===== src/rtl/tx_link_pkg.sv =====
`default_nettype none
// ============================================================================
// Module   : tx_link_pkg
// Purpose  : Definitions shared by the optical-link framer and the matching
//            deframer: the frame state encoding, the SYNC beat pattern and
//            the default lane and word widths.
// Ports    : none (package)
// Revision : 1.0 - initial release
// ============================================================================
package tx_link_pkg;

  // Default widths shared by both ends of the link.
  localparam int DEFAULT_LANE_W = 2;
  localparam int DEFAULT_WORD_W = 32;

  // Widest lane that sync_pattern() can describe.
  localparam int LANE_MAX = 64;

  // Frame states. Each state is the beat currently on the lane.
  typedef enum logic [1:0] {
    ST_IDLE = 2'd0,
    ST_SYNC = 2'd1,
    ST_DATA = 2'd2,
    ST_PAR  = 2'd3
  } tx_state_e;

  // SYNC beat: all ones across the lane. Callers cast the result to their
  // own lane width.
  function automatic logic [LANE_MAX-1:0] sync_pattern(input int width);
    logic [LANE_MAX-1:0] pat;
    pat = '0;
    for (int i = 0; i < LANE_MAX; i++) begin
      pat[i] = (i < width);
    end
    return pat;
  endfunction

endpackage : tx_link_pkg
`default_nettype wire


===== src/rtl/lane_parity_acc.sv =====
`default_nettype none
// ============================================================================
// Module   : lane_parity_acc
// Purpose  : Lane-wide running XOR used to build the parity beat one data
//            beat at a time.
// Ports    : clk  - clock
//            rst  - asynchronous active-high reset, clears the accumulator
//            clr  - synchronous clear (start of a new frame)
//            en   - fold din into the accumulator this cycle
//            din  - lane slice to fold in
//            acc  - accumulated XOR of all slices since the last clear
// Revision : 1.0 - initial release
// ============================================================================
module lane_parity_acc #(
  parameter int W = 2
) (
  input  logic         clk,
  input  logic         rst,
  input  logic         clr,
  input  logic         en,
  input  logic [W-1:0] din,
  output logic [W-1:0] acc
);

  always_ff @(posedge clk or posedge rst) begin
    if (rst) begin
      acc <= '0;
    end else if (clr) begin
      acc <= '0;
    end else if (en) begin
      acc <= acc ^ din;
    end
  end

endmodule : lane_parity_acc
`default_nettype wire


===== src/rtl/tx_framer.sv =====
`default_nettype none
// ============================================================================
// Module   : tx_framer
// Purpose  : Serialises payload words into lane-wide beats for the optical
//            transmitter. Each frame is SYNC, WORD_W/LANE_W data beats (LSB
//            slice first) and a PAR beat holding the XOR of all data slices.
// Ports    : clk        - clock, all state on the rising edge
//            rst        - asynchronous active-high reset
//            in_data    - payload word from the core
//            in_valid   - in_data is valid
//            in_ready   - framer accepts a word this cycle
//            lane_data  - beat to the transmitter tx_in
//            lane_en    - high during SYNC, DATA and PAR beats
//            frame_done - one-cycle pulse on the PAR beat
// Revision : 1.0 - initial release
// ============================================================================
module tx_framer
  import tx_link_pkg::*;
#(
  parameter int LANE_W = DEFAULT_LANE_W,
  parameter int WORD_W = DEFAULT_WORD_W
) (
  input  logic              clk,
  input  logic              rst,
  input  logic [WORD_W-1:0] in_data,
  input  logic              in_valid,
  output logic              in_ready,
  output logic [LANE_W-1:0] lane_data,
  output logic              lane_en,
  output logic              frame_done
);

  localparam int NBEATS = WORD_W / LANE_W;
  localparam int CNT_W  = (NBEATS > 1) ? $clog2(NBEATS) : 1;
  localparam logic [CNT_W-1:0]  LAST_BEAT = CNT_W'(NBEATS - 1);
  localparam logic [LANE_W-1:0] SYNC_BEAT = LANE_W'(sync_pattern(LANE_W));

  // A word must split into whole lane beats.
  if ((LANE_W < 1) || (LANE_W > LANE_MAX) || (WORD_W % LANE_W != 0))
  begin : g_width_check
    $error("tx_framer: WORD_W must be a positive multiple of LANE_W");
  end

  tx_state_e          state, state_nxt;
  logic [WORD_W-1:0]  hold, hold_nxt;
  logic [CNT_W-1:0]   cnt, cnt_nxt;
  logic [LANE_W-1:0]  lane_data_nxt;
  logic               lane_en_nxt;
  logic               frame_done_nxt;
  logic               in_ready_nxt;
  logic               par_clr;
  logic               par_en;
  logic [LANE_W-1:0]  parity;
  logic               accept;

  // in_ready is itself a register, so accept depends on in_valid only
  // through next-state logic and never reaches the lane outputs directly.
  assign accept = in_valid & in_ready;

  lane_parity_acc #(
    .W (LANE_W)
  ) u_parity (
    .clk (clk),
    .rst (rst),
    .clr (par_clr),
    .en  (par_en),
    .din (hold[LANE_W-1:0]),
    .acc (parity)
  );

  always_ff @(posedge clk or posedge rst) begin
    if (rst) begin
      state      <= ST_IDLE;
      hold       <= '0;
      cnt        <= '0;
      lane_data  <= '0;
      lane_en    <= 1'b0;
      frame_done <= 1'b0;
      in_ready   <= 1'b0;
    end else begin
      state      <= state_nxt;
      hold       <= hold_nxt;
      cnt        <= cnt_nxt;
      lane_data  <= lane_data_nxt;
      lane_en    <= lane_en_nxt;
      frame_done <= frame_done_nxt;
      in_ready   <= in_ready_nxt;
    end
  end

  // Next-state logic also decides what the lane shows in the next cycle, so
  // every output leaves a flop. hold[LANE_W-1:0] is always the next slice to
  // send; it shifts right once per data beat.
  always_comb begin
    state_nxt      = state;
    hold_nxt       = hold;
    cnt_nxt        = cnt;
    lane_data_nxt  = '0;
    lane_en_nxt    = 1'b0;
    frame_done_nxt = 1'b0;
    in_ready_nxt   = 1'b0;
    par_clr        = 1'b0;
    par_en         = 1'b0;

    case (state)
      ST_IDLE, ST_PAR: begin
        if (accept) begin
          state_nxt     = ST_SYNC;
          hold_nxt      = in_data;
          par_clr       = 1'b1;
          lane_en_nxt   = 1'b1;
          lane_data_nxt = SYNC_BEAT;
        end else begin
          state_nxt    = ST_IDLE;
          in_ready_nxt = 1'b1;
        end
      end

      ST_SYNC: begin
        state_nxt     = ST_DATA;
        cnt_nxt       = '0;
        lane_en_nxt   = 1'b1;
        lane_data_nxt = hold[LANE_W-1:0];
        hold_nxt      = hold >> LANE_W;
        par_en        = 1'b1;
      end

      ST_DATA: begin
        lane_en_nxt = 1'b1;
        if (cnt == LAST_BEAT) begin
          // The last slice was folded in on the previous edge, so the
          // accumulator already holds the full parity.
          state_nxt      = ST_PAR;
          lane_data_nxt  = parity;
          frame_done_nxt = 1'b1;
          in_ready_nxt   = 1'b1;
        end else begin
          cnt_nxt       = cnt + CNT_W'(1);
          lane_data_nxt = hold[LANE_W-1:0];
          hold_nxt      = hold >> LANE_W;
          par_en        = 1'b1;
        end
      end

      default: begin
        state_nxt    = ST_IDLE;
        in_ready_nxt = 1'b1;
      end
    endcase
  end

endmodule : tx_framer
`default_nettype wire

===== config.mk =====
export PLATFORM = ihp-sg13g2
export DESIGN_NAME = tx_framer
export DESIGN_NICKNAME = d
export VERILOG_FILES = /design/src/rtl/tx_link_pkg.sv /design/src/rtl/lane_parity_acc.sv /design/src/rtl/tx_framer.sv
export SDC_FILE = /design/constraint.sdc
export NUM_CORES = 1
export LEC_CHECK = 0
export ABC_CLOCK_PERIOD_IN_PS = 2700
export BUFFER_PORTS_ARGS = -buffer_cell sg13g2_buf_2
export CORE_ASPECT_RATIO = 2
export CORE_MARGIN = 22
export CORE_UTILIZATION = 40
export CTS_CLUSTER_SIZE = 8
export DETAILED_ROUTE_END_ITERATION = 7
export GPL_TIMING_DRIVEN = 0
export HOLD_SLACK_MARGIN = 0.15
export PLACE_DENSITY_LB_ADDON = 0.25
export SLEW_MARGIN = 20
export SYNTH_ARGS = -nofsm -noshare
export SYNTH_HDL_FRONTEND = slang
export SYNTH_SLANG_ARGS = --single-unit

===== constraint.sdc =====
create_clock -name clk -period 2.7 [get_ports clk]
set_input_delay 0.27 -clock clk [delete_from_list [all_inputs] [get_ports clk]]
set_output_delay 0.27 -clock clk [all_outputs]
set_load 0.02 [all_outputs]

==> results.py, run 1 <==
metrics = {
    "status": {
        "outcome": "finished, final reports clean",
    },
    "floorplanning": {
        "tapCellCount": 0,
        "initial_core_util": 0.407,
        "die_area_um2": 21400,
        "core-area_um2": 9940,
        "rows": 37,
        "die_h_um": 186,
        "ios": 40,
        "die_w_um": 115,
    },
    "detailed_routing": {
        "drt_iter0_markers": 56,
        "postRouteAntennaNets": 0,
        "drc": 0,
        "wire_per_inst_um": 28.7,
        "finalWirelength_mm": 6.88,
        "dr_total_vias": 1398,
        "wl_metal4_um": 46,
        "drtPass1Iterations": 4,
        "via_per_inst": 5.83,
        "route.metal3.wl_mm": 2.71,
        "wl_metal2_mm": 4.12,
    },
    "place": {
        "gp_congestion": 0.512,
        "hpwl_mm": 5.54,
        "port_buffers": 39,
    },
    "synthesis": {
        "syn_area_um2": 4050,
        "synth_most_common_cell": "mux2_1",
        "synth_top_area_frac": 0.545,
        "syn_area_per_cell_um2": 23.5,
        "synth-main-ff-cell": "dfrbpq_1",
        "ys_seq_area_frac": 0.545,
        "synth.area.top_cells": "dfrbpq_1, mux2_1, buf_16",
        "synth_common_cells": "mux2_1, dfrbpq_1, nand2_1, inv_1, o21ai_1",
        "yosys.area.top_type": "dfrbpq_1",
        "yosys_warnings": 1,
        "synthCells": 172,
        "syn-num-nets": 207,
        "synth_cell_types": 22,
        "ys_seq_elements": 45,
    },
    "worst_setup_path": {
        "critPathMaxFanout": 8,
        "worstSetupEndpointType": "register",
        "crit_type": "register to register",
        "worstReg2RegStart": "state[1]",
        "cp.arrival_ps": 1770,
        "crit_start": "state[1]",
        "startpoint_type": "register",
        "crit_required_ps": 2750,
    },
    "clock_tree": {
        "clk_path_buf_depth": 2,
        "numCtsBuffers": 9,
        "cts_resized": 0,
        "clk_pin_slew_ps": 30,
        "cts_setup_buffers": 0,
        "clock_latency_ps": 170,
        "cts_tree": "built",
        "cts_hold_buf": 0,
        "htreeDepth": 3,
        "cts.sinks": 45,
        "root_buffer": "buf_8",
    },
    "global_route": {
        "antenna_found_initial": 0,
        "first_global_vias": 1544,
        "grt_pass1_wl_mm": 10.5,
        "grt_usage": 0.0480,
        "grt_overflow": 0,
        "grt_start_max_net_pins": 9,
    },
    "min_path": {
        "hp-class": "input port to register",
        "hold_start": "in_data[30]",
    },
    "timing": {
        "hold_viol_final": 0,
        "slew-limit-headroom": 0.903,
        "finalClockSkew_ps": 3.01,
        "setup_viol": 0,
        "timing.setup.tns_ps": 0,
        "holdWs_ps": 277,
        "max_freq_ghz": 0.583,
        "drv_fanout": 0,
        "finalMaxSlewViolations": 0,
        "post-route-min-period_ps": 1720,
        "rsz0062_at_grt": "no",
        "tightestPinTransition_ps": 243,
        "fin_crit_sh": 0.636,
    },
    "cells_and_area": {
        "nets": 274,
        "area_growth_pct": 17.4,
        "num_antenna_cells": 0,
        "fill_cells": 589,
        "drive_gt1_frac": 0.254,
    },
    "run": {
        "maxCapViolCount": 0,
    },
}
## final timing paths
path                                 end  cells after the start  slack (ps)
worst max-delay path             hold[1]                     11         980
worst min-delay path            hold[30]                      3         280
max in group asynchronous        lane_en                      4        1880
worst max register to register   hold[1]                     11         980
worst min register to register  hold[30]                      2         310
min in group asynchronous         cnt[2]                      3         510
## registers in the layout (all words and copies together) (netlist names)
signal and cells:
hold 32, cnt 4, lane_data 2, state 2, u_parity.acc 2, frame_done 1, in_ready 1, lane_en 1
## layer usage
metal   up-vias  GRT usage  share of wire
Metal1      780          -              -
Metal2      608      0.130           0.60
Metal3       10     0.0685           0.39
Metal4        0          0         0.0067
Metal5        -          0              0
## placed cells by master (no fill, tap or decap), drive strengths merged
cell	synthesis	layout
buf	10	75
mux2	58	58
dfrbpq	45	45
nand2	12	12
inv	7	10
o21ai	7	7
nand2b	6	6
nand3	6	6
a21oi	4	4
nand4	3	3
a21o	3	3
nor2b	3	3
nor2	2	2
a221oi	2	2
nor3	2	2
xnor2	1	1
nor4	1	1
## critical path, stage by stage, from the launching register on
cell      delay [ps]
dfrbpq_1         190
buf_8             70
buf_1            150
xnor2_1          130
buf_8            100
buf_1            170
nand2_2           60
nor2b_2          120
buf_8            110
buf_16            70
buf_1            210
mux2_1           210
## kinds of logic after synthesis
logic type / after synthesis / share of synthesized area
compound gates: 16 / 0.0412
mux: 58 / 0.260
xor+xnor: 1 / 0.00359
flops: 45 / 0.545
buf+inv: 17 / 0.0731
simple gates: 35 / 0.0775
## per-stage QoR
stage	worst slack, ps	cell area, um^2	utilization	std cells
floorplan	1440	4050	-	172
global placement	1040	4400	0.443	211
detailed placement	987	4530	0.455	228
CTS	959	4750	0.478	240
global route	856	4750	0.478	240
finish	984	4750	0.478	240
## layout make-up
cell class / instances / area, um^2 / share of cell area
Buffer: 10 / 258 / 0.0542
Clock buffer: 9 / 212 / 0.0447
Timing Repair Buffer: 56 / 477 / 0.100
Sequential cell: 45 / 2200 / 0.464
Clock inverter: 3 / 16.3 / 0.00344
Multi-Input combinational cell: 110 / 1550 / 0.326
Inverter: 7 / 38.1 / 0.00802
Power of run 1 is left out: the tool's default activity adds up to more than one toggle a clock period on the data nets, which glitch-free logic cannot reach.
==> run 2: changes to the inputs <==
--- a/config.mk
+++ b/config.mk
@@ -5,7 +5,7 @@
 export SDC_FILE = /design/constraint.sdc
 export NUM_CORES = 1
 export LEC_CHECK = 0
-export ABC_CLOCK_PERIOD_IN_PS = 2700
+export ABC_CLOCK_PERIOD_IN_PS = 1400
 export BUFFER_PORTS_ARGS = -buffer_cell sg13g2_buf_2
 export CORE_ASPECT_RATIO = 2
 export CORE_MARGIN = 22
==> constraint.sdc (replaced) <==
create_clock -name clk -period 1.4 [get_ports clk]
set_input_delay 0.14 -clock clk [delete_from_list [all_inputs] [get_ports clk]]
set_output_delay 0.14 -clock clk [all_outputs]
set_load 0.02 [all_outputs]
==> results.py, run 2 (synthesis gave the netlist of run 1 again) <==
metrics = {
    "status": {
        "outcome": "finished, final reports clean",
    },
    "timing": {
        "tightestPinTransition_ps": 242,
        "finalMaxSlewViolations": 0,
        "slew-limit-headroom": 0.904,
        "setup_viol": 0,
        "drv_fanout": 0,
        "fin_crit_sh": 0.943,
        "rsz0062_at_grt": "no",
        "holdWs_ps": 172,
        "max_freq_ghz": 0.757,
        "post-route-min-period_ps": 1320,
        "hold_viol_final": 0,
        "finalClockSkew_ps": 3.29,
    },
    "global_route": {
        "first_global_vias": 1543,
        "grt_pass1_wl_mm": 10.6,
        "grt_overflow": 0,
        "grt_usage": 0.0484,
        "antenna_found_initial": 0,
        "metal4_usage": 0,
        "grtUsagemetal2": 0.132,
        "grt_use_metal3": 0.0686,
        "grt_start_max_net_pins": 9,
        "top_usage_layer": "Metal2",
    },
    "floorplanning": {
        "die_w_um": 115,
        "rows": 37,
        "tapCellCount": 0,
        "ios": 40,
        "die_h_um": 186,
        "die_area_um2": 21400,
        "initial_core_util": 0.407,
        "core-area_um2": 9940,
    },
    "detailed_routing": {
        "wl_metal2_mm": 4.16,
        "finalWirelength_mm": 6.95,
        "via_per_inst": 5.88,
        "postRouteAntennaNets": 0,
        "wl_metal4_um": 57,
        "dr_total_vias": 1435,
        "drt_iter0_markers": 31,
        "drc": 0,
        "route.metal3.wl_mm": 2.74,
        "drtPass1Iterations": 4,
        "wire_per_inst_um": 28.5,
    },
    "cells_and_area": {
        "drive_gt1_frac": 0.291,
        "num_antenna_cells": 0,
        "largestRegisters": "hold: 32 flops, cnt: 4 flops",
        "layout_common_cells": "mux2_1, dfrbpq_1, buf_2, buf_8, nand2_1",
        "largest_reg_flops": 32,
        "final_common_cell": "mux2_1",
        "area_growth_pct": 21.0,
        "largest-register": "hold",
        "nets": 278,
    },
    "worst_setup_path": {
        "startpoint_type": "register",
        "crit_required_ps": 1450,
        "crit_type": "register to register",
        "cp.arrival_ps": 1370,
        "critPathMaxFanout": 8,
        "worstSetupEndpointType": "register",
    },
    "run": {
        "maxCapViolCount": 0,
    },
    "clock_tree": {
        "numCtsBuffers": 9,
        "clk_path_buf_depth": 2,
        "cts_tree": "built",
        "cts.sinks": 45,
        "clk_pin_slew_ps": 30,
        "clock_latency_ps": 170,
        "root_buffer": "buf_8",
        "htreeDepth": 3,
    },
    "place": {
        "port_buffers": 39,
        "hpwl_mm": 5.54,
        "gp_congestion": 0.512,
    },
    "min_path": {
        "hp-class": "input port to register",
    },
}
-- run 2: metal layers --
layer   vias up  part of all wire
Metal1      792                 -
Metal2      627              0.60
Metal3       16              0.39
Metal4        0            0.0082
Metal5        -                 0
-- run 2: final timing paths --
kind                       startpoint        to  slack, ps  cells past startpoint
max                          state[1]   hold[1]         80                     11
min in group asynchronous         rst    cnt[2]        380                      3
max reg2reg                  state[1]   hold[1]         80                     11
min                          in_valid   lane_en        170                      3
max in group asynchronous         rst   lane_en        700                      4
min reg2reg                  hold[30]  hold[30]        310                      2
-- run 2: area by class of cell --
class	instances	area, um^2
plain buffers	10	258
clock buffers	9	212
clock inverters	3	16.3
fillers	576	5040
inverters	7	38.1
multi-input cells	110	1550
flip-flops and latches	45	2210
repair buffers	60	621
-- run 2: critical path, cell delays in order, from the launching register on --
cell and delay, ps:
dfrbpq_2 180, buf_8 70, buf_4 90, xnor2_1 120
buf_8 100, buf_8 80, nand2_2 30, nor2b_2 110
buf_8 100, buf_16 80, buf_8 80, mux2_1 160
-- run 2: timing repair --
item	CTS	global route
hold buffers	2	0
pin swaps	1	1
resized for setup	19	3
endpoints found under the hold margin	2	0
setup buffers	1	1
endpoints found under the setup margin	37	25
cloned	0	0
-- run 2: metrics by stage --
stage                     instances   util  cell area (um^2)  setup WS, ps  setup TNS, ps
after detailed placement        228  0.455              4530          -313          -8370
after global routing            244  0.493              4900          11.6              0
after floorplan                 172      -              4050           267              0
after global placement          211  0.443              4400          -132          -5320
after CTS                       243  0.491              4880          7.69              0
final                           244  0.493              4900          79.8              0
Power of run 2 is left out for the same reason.
==> run 3: changes to the inputs <==
--- a/config.mk
+++ b/config.mk
@@ -9,13 +9,15 @@
 export BUFFER_PORTS_ARGS = -buffer_cell sg13g2_buf_2
 export CORE_ASPECT_RATIO = 2
 export CORE_MARGIN = 22
-export CORE_UTILIZATION = 40
+export CORE_UTILIZATION = 50
 export CTS_CLUSTER_SIZE = 8
 export DETAILED_ROUTE_END_ITERATION = 7
 export GPL_TIMING_DRIVEN = 0
 export HOLD_SLACK_MARGIN = 0.15
 export PLACE_DENSITY_LB_ADDON = 0.25
+export RECOVER_POWER = 100
 export SLEW_MARGIN = 20
 export SYNTH_ARGS = -nofsm -noshare
 export SYNTH_HDL_FRONTEND = slang
 export SYNTH_SLANG_ARGS = --single-unit
+export TNS_END_PERCENT = 50
==> results.py, run 3 (synthesis gave the netlist of run 1 again) <==
metrics = {
    "detailed_routing": {
        "drtPass1Iterations": 4,
        "wire_per_inst_um": 29.4,
        "finalWirelength_mm": 7.14,
        "dr_total_vias": 1518,
        "drc": 0,
        "via_per_inst": 6.25,
        "drt_iter0_markers": 88,
        "postRouteAntennaNets": 0,
    },
    "cells_and_area": {
        "drive_gt1_frac": 0.263,
        "final_common_cell": "mux2_1",
        "nets": 277,
        "largestRegisters": "hold: 32 flops, cnt: 4 flops",
        "area_growth_pct": 18.1,
        "final_area_um2": 4780,
        "layout_common_cells": "mux2_1, dfrbpq_1, buf_2, buf_1, buf_4",
        "largest-register": "hold",
        "largest_reg_flops": 32,
        "num_antenna_cells": 0,
    },
    "timing": {
        "drv_fanout": 0,
        "slew-limit-headroom": 0.902,
        "tightestPinTransition_ps": 245,
        "finalMaxSlewViolations": 0,
        "rsz0062_at_grt": "no",
        "setup_viol": 0,
        "post-route-min-period_ps": 1300,
        "max_freq_ghz": 0.767,
        "finalClockSkew_ps": 4.14,
        "hold_viol_final": 0,
        "fin_crit_sh": 0.932,
        "setup_slack_ps": 95.8,
    },
    "global_route": {
        "first_global_vias": 1638,
        "antenna_found_initial": 0,
        "grt_overflow": 0,
        "grt_pass1_wl_mm": 11.0,
        "grt_usage": 0.0579,
        "grt_start_max_net_pins": 9,
    },
    "clock_tree": {
        "cts_tree": "built",
        "cts.sinks": 45,
        "root_buffer": "buf_4",
        "clock_latency_ps": 230,
        "numCtsBuffers": 9,
        "htreeDepth": 3,
        "clk_path_buf_depth": 2,
        "clk_pin_slew_ps": 50,
    },
    "worst_setup_path": {
        "slowest_delay_ps": 190,
        "path_cells": "buf_8 -> buf_4 -> xnor2_1 -> buf_4 -> nand2_2 -> nor2b_2 -> buf_8 -> buf_8 -> buf_8 -> mux2_1",
        "cp.arrival_ps": 1410,
        "critPathMostFrequentCell": "buf_8",
        "crit_type": "register to register",
        "startpoint_type": "register",
        "worstSetupEndpointType": "register",
        "critPathMaxFanout": 8,
        "crit_required_ps": 1510,
        "slowest_stage": "dfrbpq_1",
    },
    "floorplanning": {
        "die_area_um2": 18400,
        "die_h_um": 171,
        "initial_core_util": 0.512,
        "rows": 33,
        "core-area_um2": 7900,
        "ios": 40,
        "die_w_um": 108,
        "tapCellCount": 0,
    },
    "place": {
        "hpwl_mm": 5.59,
        "dp_slack_ps": -320,
        "dpl_cell_area_um2": 4520,
        "gp_congestion": 0.511,
        "port_buffers": 39,
    },
    "min_path": {
        "hp-class": "input port to register",
    },
    "run": {
        "maxCapViolCount": 0,
    },
    "status": {
        "outcome": "finished, final reports clean",
    },
}
==> run 3: cell types whose count changed in the layout (fill, tap and decap cells not counted) <==
cell and change:
buf_4 +8, buf_8 -8, buf_2 -5, buf_1 +4
buf_16 -1, dfrbpq_1 +1, dfrbpq_2 -1, dlygate4sd3_1 +1
==> run 3: routing by layer <==
layer / wire (um) / up-vias / track usage
Metal5: 0 / - / 0
Metal4: 138 / 0 / 0.000531
Metal2: 4280 / 705 / 0.166
Metal3: 2720 / 27 / 0.0760
Metal1: - / 786 / -
==> run 3: final cells by class <==
cell class                      count  area, um^2
Fill cell                         400        3120
Sequential cell                    45        2200
Multi-Input combinational cell    110        1550
Timing Repair Buffer               60         630
Buffer                              9         212
Clock buffer                        9         131
Inverter                            7        38.1
Clock inverter                      3        16.3
==> run 3: stage by stage <==
step	hold WS [ps]	setup TNS (ps)	utilization	cells
2_1_floorplan	240	0	-	172
3_3_place_gp	294	-1780	0.557	211
3_5_place_dp	309	-9090	0.572	227
4_1_cts	180	0	0.609	244
5_1_grt	175	0	0.605	243
6_report	186	0	0.605	243
==> run 3: path summary, 6_finish.rpt <==
path	start	endpoint	slack, ps	depth (start not counted)
max in group asynchronous	rst	frame_done	720	4
min in group asynchronous	rst	hold[4]	270	3
hold / removal	in_data[29]	hold[29]	190	4
setup reg to reg	state[1]	hold[21]	100	10
hold reg to reg	hold[31]	hold[31]	320	2
setup / recovery	state[1]	hold[21]	100	10
==> run 3: repair_timing <==
| action | 4_1_cts | 5_1_grt |
|---|---|---|
| setup buffers | 2 | 0 |
| setup endpoints to repair | 37 | 27 |
| resized for setup | 20 | 2 |
| hold endpoints to repair | 3 | 0 |
| hold buffers | 3 | 0 |
| pin swaps | 1 | 1 |
==> run 3: critical path: cells and delay by family, from the launching register on <==
family	cells	cell delay, ps
and+or+nand+nor	2	150
DFF	1	190
muxes	1	140
xor gates and xnor gates	1	110
buffers and inverters	6	580
Power of run 3 is left out for the same reason.
